[config.mk]
export PLATFORM = asap7
export DESIGN_NAME = ysyx_23060184_mem_access
export DESIGN_NICKNAME = d
export VERILOG_FILES = /design/src/rtl/ysyx_23060184_mem_access.sv
export SDC_FILE = /design/constraint.sdc
export NUM_CORES = 1
export LEC_CHECK = 0
export ABC_AREA = 1
export CAP_MARGIN = 15
export CORE_MARGIN = 1
export CORE_UTILIZATION = 40
export CORNER = TC
export DETAILED_ROUTE_END_ITERATION = 8
export DONT_BUFFER_PORTS = 1
export GPL_TIMING_DRIVEN = 0
export MAX_ROUTING_LAYER = M5
export PLACE_DENSITY_LB_ADDON = 0.1
export REMOVE_ABC_BUFFERS = 1
export SLEW_MARGIN = 20
export SYNTH_ARGS = -nofsm -noshare
export SYNTH_HDL_FRONTEND = slang
export SYNTH_SLANG_ARGS = --single-unit
[constraint.sdc]
# times in ps, capacitances in fF
create_clock -name clk -period 310 [get_ports clk]
set_clock_uncertainty 10 [all_clocks]
set_input_delay 15.5 -clock clk [delete_from_list [all_inputs] [get_ports clk]]
set_output_delay 15.5 -clock clk [all_outputs]
set_load 5 [all_outputs]
[src/rtl/ysyx_23060184_mem_access.sv]
// Memory-stage access controller: drives one AXI4-Lite load or store per
// EX/MEM instruction and aligns load data. Optional bus-error reporting under MEM_ACCESS_FAULT_EN.
module ysyx_23060184_mem_access (
  input  logic        clk,
  input  logic        reset,
  input  logic        Evalid,
  input  logic        MemReadE,
  input  logic        MemWriteE,
  input  logic        Wready,
  input  logic        MemReadM,
  input  logic        MemWriteM,
  input  logic [2:0]  RopcodeM,
  input  logic [3:0]  WmaskM,
  input  logic [31:0] ALUResultM,
  input  logic [31:0] WriteDataM,
  output logic        Mready,
  output logic        Mvalid,
  output logic [31:0] ReadDataM,
  output logic        AccessFaultM,
  output logic [31:0] araddr,
  output logic        arvalid,
  input  logic        arready,
  input  logic [31:0] rdata,
  input  logic [1:0]  rresp,
  input  logic        rvalid,
  output logic        rready,
  output logic [31:0] awaddr,
  output logic        awvalid,
  input  logic        awready,
  output logic [31:0] wdata,
  output logic [3:0]  wstrb,
  output logic        wvalid,
  input  logic        wready,
  input  logic [1:0]  bresp,
  input  logic        bvalid,
  output logic        bready,
  output logic [2:0]  dbg_state
);

  localparam int DATA_WIDTH     = 32;
  localparam int WMASK_LENGTH   = 4;
  localparam int ROPCODE_LENGTH = 3;

  typedef enum logic [2:0] {
    S_IDLE    = 3'd0,
    S_RD_ADDR = 3'd1,
    S_RD_DATA = 3'd2,
    S_WR_REQ  = 3'd3,
    S_WR_RESP = 3'd4,
    S_HOLD    = 3'd5
  } state_t;

  state_t                  state;
  logic                    aw_done;
  logic                    w_done;
  logic [DATA_WIDTH-1:0]   read_data_q;
  logic                    fault_q;
  logic                    fault_set;
  logic [DATA_WIDTH-1:0]   aligned_addr;
  logic [DATA_WIDTH-1:0]   store_data;
  logic [2*WMASK_LENGTH-1:0] strb_wide;
  logic                    in_wr_req;
  logic                    unused_m;

  // Load lane extraction: byte lane from addr[1:0], half lane from addr[1].
  function automatic logic [DATA_WIDTH-1:0] load_extract(
    input logic [ROPCODE_LENGTH-1:0] rop,
    input logic [1:0]                lane,
    input logic [DATA_WIDTH-1:0]     word
  );
    logic [7:0]            b;
    logic [15:0]           h;
    logic [DATA_WIDTH-1:0] res;
    b = word[{lane, 3'b000} +: 8];
    h = lane[1] ? word[31:16] : word[15:0];
    case (rop)
      3'd1:    res = {{16{h[15]}}, h};
      3'd2:    res = {16'h0000, h};
      3'd3:    res = {{24{b[7]}}, b};
      3'd4:    res = {24'h000000, b};
      default: res = word;
    endcase
    return res;
  endfunction

  assign aligned_addr = {ALUResultM[31:2], 2'b00};
  assign store_data   = WriteDataM << {ALUResultM[1:0], 3'b000};
  assign strb_wide    = {4'b0000, WmaskM} << ALUResultM[1:0];
  assign in_wr_req    = (state == S_WR_REQ) && !reset;

  // Handshake rule on every channel: a transfer happens on a rising edge where
  // valid and ready are both high; the valid side holds its payload until then.
  assign Mready    = (state == S_IDLE) && !reset;
  assign Mvalid    = (state == S_HOLD) && !reset;
  assign ReadDataM = read_data_q;
  assign dbg_state = state;

  assign arvalid = (state == S_RD_ADDR) && !reset;
  assign araddr  = arvalid ? aligned_addr : '0;
  assign rready  = (state == S_RD_DATA) && !reset;
  assign awvalid = in_wr_req && !aw_done;
  assign awaddr  = awvalid ? aligned_addr : '0;
  assign wvalid  = in_wr_req && !w_done;
  assign wdata   = wvalid ? store_data : '0;
  assign wstrb   = wvalid ? strb_wide[WMASK_LENGTH-1:0] : '0;
  assign bready  = (state == S_WR_RESP) && !reset;

  // The M-side op flags are implied by the path the FSM took.
  assign unused_m = ^{MemReadM, MemWriteM};

`ifdef MEM_ACCESS_FAULT_EN
  assign fault_set = ((state == S_RD_DATA) && rvalid && (rresp != 2'b00)) ||
                     ((state == S_WR_RESP) && bvalid && (bresp != 2'b00));
`else
  logic unused_resp;
  assign unused_resp = ^{rresp, bresp};
  assign fault_set   = 1'b0;
`endif

  assign AccessFaultM = fault_q;

  always_ff @(posedge clk) begin
    if (reset) begin
      state       <= S_IDLE;
      aw_done     <= 1'b0;
      w_done      <= 1'b0;
      read_data_q <= '0;
      fault_q     <= 1'b0;
    end else begin
      case (state)
        S_IDLE: begin
          if (Evalid) begin
            read_data_q <= '0;
            fault_q     <= 1'b0;
            aw_done     <= 1'b0;
            w_done      <= 1'b0;
            if (MemReadE)       state <= S_RD_ADDR;
            else if (MemWriteE) state <= S_WR_REQ;
            else                state <= S_HOLD;
          end
        end
        S_RD_ADDR: begin
          if (arready) state <= S_RD_DATA;
        end
        S_RD_DATA: begin
          if (rvalid) begin
            read_data_q <= fault_set ? '0 : load_extract(RopcodeM, ALUResultM[1:0], rdata);
            fault_q     <= fault_set;
            state       <= S_HOLD;
          end
        end
        S_WR_REQ: begin
          // Address and data channels retire independently, possibly together.
          aw_done <= aw_done | awready;
          w_done  <= w_done | wready;
          if ((aw_done | awready) && (w_done | wready)) state <= S_WR_RESP;
        end
        S_WR_RESP: begin
          if (bvalid) begin
            fault_q <= fault_set;
            state   <= S_HOLD;
          end
        end
        S_HOLD: begin
          if (Wready) begin
            fault_q <= 1'b0;
            state   <= S_IDLE;
          end
        end
        default: state <= S_IDLE;
      endcase
    end
  end

endmodule

# Word-level counts from Yosys, hierarchy flattened
# Cells that the tools add are included.
# W data, S select, Z words.
op_classes:
  reduce_logical: 20
  bitwise: 2
  shift: 3
  eq_ne: 15
  n_mux: 25
ops:
  columns: ["operator", "n"]
  rows:
  - ["$mux W32", 5]
  - ["$pmux W32 S4", 1]
  - ["$pmux W32 S2", 1]
  - ["$shiftx A32 B6 Y8", 1]
  - ["$shl A32 B5 Y32", 1]
  - ["$mux W3", 8]
  - ["$pmux W3 S6", 1]
  - ["$mux W16", 1]
  - ["$eq A3 B2 Y1 const B", 4]
  - ["$ne A2 B2 Y1 const B", 5]
  - ["$eq A3 B3 Y1 const B", 3]
  - ["$logic_and A1 B1 Y1", 9]
  - ["$eq A3 B1 Y1 const B", 2]
  - ["$reduce_and A6 Y1", 1]
  - ["$reduce_and A5 Y1", 1]
  - ["$mux W1", 4]
  - ["$mux W4", 1]
  - ["$pmux W1 S2", 2]
  - ["$pmux W1 S4", 1]
  - ["$reduce_bool A2 Y1", 2]
  - ["$reduce_bool A4 Y1", 1]
  - ["$shl A4 B2 Y4", 1]
  - ["$logic_not A1 Y1", 3]
  - ["$logic_not A3 Y1", 1]
  - ["other kinds (4)", 5]
word_totals:
  inputBits: 120
  ff_bits: 38
  word_cells: 70

# Depth between registers and ports, before layout
# Gate-level depths: netlist of the first run.
logic_depth:
  ltp_word: 4
  depth_mapped: 9
  ltp_nobuf: 8

# Worst setup path before layout of the first run
# Ideal clock, no wire load.
synth_path:
  path_kind: "reg-to-output"
  start: "register state[0], in the netlist dbg_state[0]"
  end: "output port wdata[10]"
  path_slack_ps: 15.5
  path_stages_with_launch: 8
  arrival_time_ps: 269.0
  n_path_buf: 1
  cell_sequence: "DFFHQNx1 -> INVx2 -> NAND3x1 -> NOR2x2 -> AND3x1 -> BUFx2 -> INVx2 -> NOR2x1"
synth_between:
  elab_chain_len: 4
synth_rtl:
  columns: ["item", "line", "source"]
  rows:
  - ["start, declared", "53", "state_t state;"]
  - ["start signal, assigned", "124", "state <= S_IDLE;"]
  - ["start signal, assigned", "137", "if (MemReadE) state <= S_RD_ADDR;"]
  - ["start signal, assigned", "138", "else if (MemWriteE) state <= S_WR_REQ;"]
  - ["$eq A3 B2 Y1", "89", "assign in_wr_req = (state == S_WR_REQ) && !reset;"]
  - ["$logic_and A1 B1 Y1", "89", null]
  - ["$logic_and A1 B1 Y1", "103", "assign wvalid = in_wr_req && !w_done;"]
  - ["$mux W32", "104", "assign wdata = wvalid ? store_data : '0;"]
  - ["end, declared", "30", "output logic [31:0] wdata,"]
# Every way passes these cells.

# Worst setup path in the final report of the first run
layout_path:
  start: "register state[1], in the netlist dbg_state[1]"
  end: "output port wdata[26]"
# Same word-level chain as after synthesis.

==> results of run 1 <==
-- repair_timing --
item                       CTS  global route
resized for setup           59            13
gates cloned                 5             2
pin swaps                    6             3
hold endpoints to repair    37            35
setup endpoints to repair  136           131
setup buffers               10             1
-- flip-flops by register name, summed over array words and instances, names as in the netlist --
| name | cells |
|---|---|
| ReadDataM | 32 |
| dbg_state | 3 |
| w_done | 1 |
| aw_done | 1 |
-- logic make-up after synthesis --
| family | count (synthesis) | share of synthesized area [%] |
|---|---|---|
| other cells | 1 | 0.0622 |
| compound gates | 211 | 33.6 |
| simple gates | 271 | 38.6 |
| buf+inv | 146 | 12.3 |
| flops | 37 | 15.3 |
-- critical path, stage by stage, from the launching register on --
cell and delay (ps):
DFFHQNx2 68, INVx4 22, NAND3x2 28, NOR2x2 26
BUFx6f 25, AND2x4 21, OA211x2 48
-- per-stage QoR --
| stage | utilization [%] | area [um^2] | setup TNS [ps] | total power [mW] |
|---|---|---|---|---|
| floorplan | - | 65.7 | -4325 | 0.564 |
| global route | 44.7 | 76.7 | -2199 | 0.819 |
| CTS | 44.0 | 75.4 | -978 | 0.791 |
| finish | 44.7 | 76.7 | -1034 | 0.790 |
| global placement | 40.0 | 68.5 | -7920 | 0.604 |
| detailed placement | 40.7 | 69.9 | -7598 | 0.610 |
-- report_power, final --
| group | internal [mW] | switching, mW |
|---|---|---|
| combinational | 0.133 | 0.337 |
| sequential | 0.167 | 0.0115 |
| clock | 0.0881 | 0.0529 |
| total | 0.388 | 0.402 |
-- worst paths after layout --
path / end
setup / recovery: wdata[26]
hold / removal: ReadDataM[31]
setup reg to reg: dbg_state[0]
hold reg to reg: dbg_state[0]
-- cell usage in the layout, fill, tap and decap left out, types with 3 or more instances in the layout --
cell type	n
AND3x4	14
OA211x2	19
NAND2x2	3
TIELOx1	5
AND3x2	12
BUFx4	5
AND3x1	16
BUFx6f	13
NOR3x1	36
AOI21x1	53
DFFHQNx2	3
NAND2x1	62
NAND3x1	7
BUFx3	7
INVx1	79
DFFHQNx1	34
AND2x2	71
NOR2x1	38
OAI21x1	100
NOR2x2	12
BUFx2	8
AO21x1	36
-- layout make-up --
cell class | count | share of cell area, %
inverters | 86 | 5.32
multi-input cells | 488 | 70.7
flip-flops and latches | 37 | 14.1
clock buffers | 8 | 1.77
tie cells | 5 | 0.285
repair inverters | 1 | 0.152
well taps | 96 | 3.65
repair buffers | 28 | 4.03
-- routing by layer --
layer,routed length (um),vias up,global-route usage (%)
M4,280,128,5.19
M7,0,-,-
M6,0,0,-
M5,172,0,4.22
M3,791,438,17.6
M1,-,2143,-
M2,644,2782,19.3
==> impl_metrics.csv, run 1 <==
group,metric,value,unit
setup_path,timing.critical_path.arrival,301,ps
setup_path,path_max_fanout,8,
final_layout,fill_cells,897,
setup_path,reg2reg_setup_slack,-13,ps
floorplanning,chipHeight,15.3,um
place,hpwl,1.38,mm
hold_path,min_path_cells,1,
drt,wire_length_reported_by_the_detailed_router,1.89,mm
timing,slew_violations,0,
power,power.density_cell_area,10300,mW/mm^2
outcome,status,"complete, but fails checks",
timing,hold-worst-slack,-63.4,ps
final_layout,synthToLayoutAreaGrowth,9.08,%
drt,drcViolationCount,0,
setup_path,worstSetupEndpointType,"output pin",
yosys,netlist_area,70.3,um^2
setup_path,setup.worst_path.class,"flip-flop to output pin",
cts,ctsRootBufferMaster,"BUFx4",
cts,cts.hold.buffers_added,8,
global_route,grt_use_total,12.2,%
setup_path,startpoint_type,"flip-flop",
setup_path,r2r_path_start,"aw_done",
global_route,globalRoute.totalOverflow,0,
yosys,ys_seq_elements,37,
floorplanning,io_pins,263,
final_layout,regArea,10.8,um^2
yosys,synth.cells.most_frequent,"OAI21x1 (100), INVx1 (80), AND2x2 (73), NAND2x1 (62), AOI21x1 (53)",
yosys,postSynthCellCount,666,
final_layout,finalNetCount,772,
final_layout,layout.cells.non_filler,749,
drt,detail-route-antenna-nets,0,
final_layout,antenna_cells,0,
outcome,failed_checks,"negative hold slack, negative setup slack",
cts,path_clk_slew,26,ps
place,pre_cts_slack,-142,ps
place,placedCellCount,715,
cts,max-clock-path-buffers,2,
drt,route.vias.total,5491,
yosys,synth.most_common_cell,"OAI21x1",
drt,post_drt_via_cell_ratio,7.33,
floorplanning,die_x,15.3,um
power,power.static_leakage,66.6,nW
drt,wl_per_cell,2.52,um
cts,h-tree-depth,2,
timing,slew_headroom,34.0,%
floorplanning,design.die.area,233,um^2
run,max_cap_violations,0,
cts,cts_made_buffers,5,
yosys,synth_top_flop_cell,"DFFHQNx1",
setup_path,startpoint,"dbg_state[1]",
timing,hold_viol_final,35,
yosys,synth_top_area_cell,"OAI21x1",
yosys,avgSynthCellArea,0.106,um^2
yosys,post_synth_num_cell_types,28,
timing,post-route-min-period,326,ps
cts,tritoncts_num_sinks,37,
yosys,synth_top_cells_by_area,"OAI21x1 (17%), DFFHQNx1 (15%), AND2x2 (9.1%)",
yosys,yosys.area.top_type_share,16.6,%
timing,clock.fmax,3.07,GHz
yosys,synth_async_sr_flop_share,0,%
yosys,synth_warnings,1,
global_route,largest_net_degree_at_the_start_of_global_routing,69,
global_route,first_global_vias,5156,
setup_path,worstPathRequired,285,ps
final_layout,multiInputGateArea,54.2,um^2
place,io_buffers,0,
cts,tritoncts,"built",
power,worst_ir_drop_vdd,4.00,mV
floorplanning,rows,48,
timing,report.final.setup_viol,96,
floorplanning,initial_core_util,41.0,%
hold_path,min-delay-start,"reset",
hold_path,holdCritPathClass,"primary input to flip-flop",
yosys,synth_sequential_area_ratio,15.3,%
floorplanning,fp.coreArea,171,um^2
global_route,grt_pass1_wl,2.76,mm
final_layout,layout-drive-gt1-share,28.0,%
timing,rsz0062_at_grt,"yes",
timing,max_slew.worst_pin.slew,211,ps
cts,clock_insertion_delay_at_the_later_pin_of_the_skew_report,58,ps
setup_path,worst_r2r_path_depth,7,
place,place.gp.congestion,0.588,
drt,dr.pass1.iters,4,
timing,finalCritPeriodShare,105,%
drt,drtIter0Drc,72,
timing,timing.final.ws_setup,-16.2,ps
Power figures use the tool's default switching activity.
==> run 2: changes to the inputs <==
- ABC_AREA: 1 -> not set
==> run 2 against run 1 <==
Net effect: the run ends with negative hold slack unresolved; largest cell class unchanged; setup slack gained 19 ps; global-route usage grew 0.41 points; critical endpoint is now dbg_state[2]; synthesized cell count is 19% lower; highest routed layer unchanged; register-to-register slack better by 16 ps; maximum frequency increased by 6.2%; area after synthesis shrank 19%; critical path depth fell by 1; via count decreased by 11%; die area is 17% lower; sequential share of layout area up 3.8 points; largest power group unchanged; hold slack better by 2.2 ps; non-clock buffer count is the same.
==> impl_metrics.csv, run 2 <==
group,metric,value,unit
outcome,status,"complete, but fails checks",
outcome,failed_checks,"negative hold slack",
global_route,globalRoute.totalOverflow,0,
setup_path,setup.worst_path.class,"flip-flop to flip-flop",
floorplanning,rows,43,
final_layout,largest_reg_flops,32,
yosys,netlist_area,56.7,um^2
cts,path_clk_slew,24,ps
cts,tritoncts_num_sinks,37,
yosys,synth_warnings,1,
drt,wire_length_reported_by_the_detailed_router,1.73,mm
setup_path,path_max_fanout,33,
setup_path,cpLargestDelayFamily,"flip-flops",
power,power.density_cell_area,9890,mW/mm^2
drt,wl_per_cell,2.79,um
power,power_report.internal_total,0.326,mW
floorplanning,chipHeight,13.9,um
final_layout,antenna_cells,0,
floorplanning,fp.coreArea,138,um^2
yosys,synth.most_common_cell,"AND2x2",
timing,max_slew.worst_pin.slew,160,ps
yosys,synth_top_area_cell,"DFFHQNx1",
drt,post_drt_via_cell_ratio,7.88,
timing,fin_tns_setup,0,ps
drt,detail-route-antenna-nets,0,
drt,drtIter0Drc,64,
setup_path,worstSetupEndpointType,"flip-flop",
setup_path,r2r_path_start,"aw_done",
yosys,avgSynthCellArea,0.105,um^2
cts,h-tree-depth,2,
cts,tritoncts,"built",
timing,rsz0062_at_grt,"yes",
cts,ctsRootBufferMaster,"BUFx4",
setup_path,startpoint_type,"flip-flop",
drt,route.vias.total,4885,
yosys,synth_top_cells_by_area,"DFFHQNx1 (19%), AND2x2 (15%), AO21x1 (8.9%)",
final_layout,synthToLayoutAreaGrowth,6.78,%
yosys,synth_top_flop_cell,"DFFHQNx1",
yosys,synth.cells.most_frequent,"AND2x2 (98), AO21x1 (58), NAND2x1 (57), INVx1 (49), AND3x1 (47)",
final_layout,layout-drive-gt1-share,40.8,%
power,worst_ir_drop_vdd,2.53,mV
floorplanning,design.die.area,193,um^2
final_layout,finalNetCount,653,
hold_path,min-delay-start,"reset",
power,power_frac_comb,56.2,%
timing,slew_headroom,50.1,%
global_route,largest_net_degree_at_the_start_of_global_routing,41,
setup_path,critical_path.n_buffers_inverters,0,
yosys,postSynthCellCount,539,
setup_path,crit_chain,"AO22x2 > AO32x1 > AOI21x1 > AND5x1 > OR3x1",
hold_path,holdPathEnd,"ReadDataM[21]",
timing,hold-worst-slack,-61.2,ps
power,switching_share,45.6,%
cts,cts_made_buffers,5,
yosys,yosys.area.top_type_share,19.0,%
timing,clock.fmax,3.26,GHz
drt,dr.pass1.iters,4,
timing,report.final.setup_viol,0,
power,power.static_leakage,55.5,nW
final_layout,layout.cells.most_common_list,"AND2x2 (96), AO21x1 (57), NAND2x1 (57)",
place,io_buffers,0,
global_route,first_global_vias,4417,
setup_path,worstPathRequired,347,ps
timing,post-route-min-period,307,ps
setup_path,r2r-end,"dbg_state[2]",
timing,slew_violations,0,
yosys,ys_seq_elements,37,
hold_path,min_path_cells,1,
cts,clock_insertion_delay_at_the_later_pin_of_the_skew_report,56,ps
run,max_cap_violations,0,
floorplanning,die_x,13.9,um
floorplanning,initial_core_util,41.1,%
final_layout,final_common_cell,"AND2x2",
power,sequentialPowerShare,28.8,%
yosys,post_synth_num_cell_types,34,
power,clock_group_share_of_total_power,15.0,%
cts,max-clock-path-buffers,2,
setup_path,worst_path_largest_cell_delay,112,ps
drt,drcViolationCount,0,
hold_path,holdCritPathClass,"primary input to flip-flop",
global_route,grt_use_total,12.6,%
yosys,synth_sequential_area_ratio,19.0,%
global_route,grt_pass1_wl,2.41,mm
setup_path,reg2reg_setup_slack,3,ps
timing,finalCritPeriodShare,99.1,%
setup_path,worst_r2r_path_depth,5,
setup_path,timing.critical_path.arrival,344,ps
place,hpwl,1.23,mm
floorplanning,io_pins,263,
setup_path,critical_path.slowest_cell,"DFFHQNx3",
place,place.gp.congestion,0.616,
timing,hold_viol_final,32,
yosys,synth_async_sr_flop_share,0,%
power,netSwitchingPower,0.273,mW
==> run 2: layout make-up <==
cell class | instances | area [um^2]
tie cells | 5 | 0.219
clock inverters | 1 | 0.0729
well taps | 86 | 2.51
repair buffers | 28 | 2.29
fillers | 764 | 77.3
flip-flops and latches | 37 | 10.9
clock buffers | 7 | 0.700
inverters | 52 | 2.41
repair inverters | 1 | 0.0583
multi-input cells | 403 | 41.5
==> run 2: how the worst max path moves through the flow <==
| stage | start | end | cells after the start |
|---|---|---|---|
| after global placement | dbg_state[0] | wdata[5] | 4 |
| after global routing | aw_done | dbg_state[2] | 5 |
| final | aw_done | dbg_state[2] | 5 |
| after CTS | dbg_state[0] | wdata[3] | 4 |
| after detailed placement | dbg_state[0] | wdata[5] | 4 |
| after floorplan | dbg_state[0] | wdata[0] | 4 |
==> run 2: power groups by stage <==
stage          Clock [mW]  Combinational [mW]  Sequential, mW
2_1_floorplan           0               0.250           0.186
3_3_place_gp            0               0.276           0.188
3_5_place_dp            0               0.277           0.188
4_1_cts            0.0921               0.315           0.172
5_1_grt            0.0959               0.350           0.173
6_report           0.0901               0.337           0.173
==> run 2: cells by family after synthesis <==
kind of cell / count (synthesis) / share of synthesized area (%)
other: 1 / 0.0771
DFF: 37 / 19.0
AOI/OAI and AO/OA: 144 / 28.7
xor gates and xnor gates: 3 / 0.848
buffers and inverters: 102 / 11.4
and+or+nand+nor: 252 / 40.0
==> run 2: per-layer routing <==
layer  wire (um)  track usage [%]  vias to the layer above
M5           206             5.74                        0
M6             0                -                        0
M2           605             19.8                     2442
M3           684             16.6                      451
M7             0                -                        -
M4           236             6.28                      193
M1             -                -                     1799
==> run 2: what timing repair did <==
item | 4_1_cts | 5_1_grt
endpoints found under the setup margin | 136 | 75
hold buffers | 15 | 2
gates cloned | 0 | 5
endpoints found under the hold margin | 37 | 32
pin swaps | 3 | 10
gates resized for setup | 20 | 25
setup buffers | 8 | 3
==> run 2: per-stage QoR <==
step                      utilization (%)  power [mW]  area [um^2]  setup WS, ps  std cells
after floorplan                         -       0.436         52.8         -79.7        493
after global placement               40.1       0.465         55.3          -124        579
after detailed placement             40.1       0.465         55.3          -128        579
after CTS                            42.3       0.580         58.4         -23.1        610
after global routing                 43.9       0.619         60.6         -5.59        620
final                                43.9       0.599         60.6          2.89        620
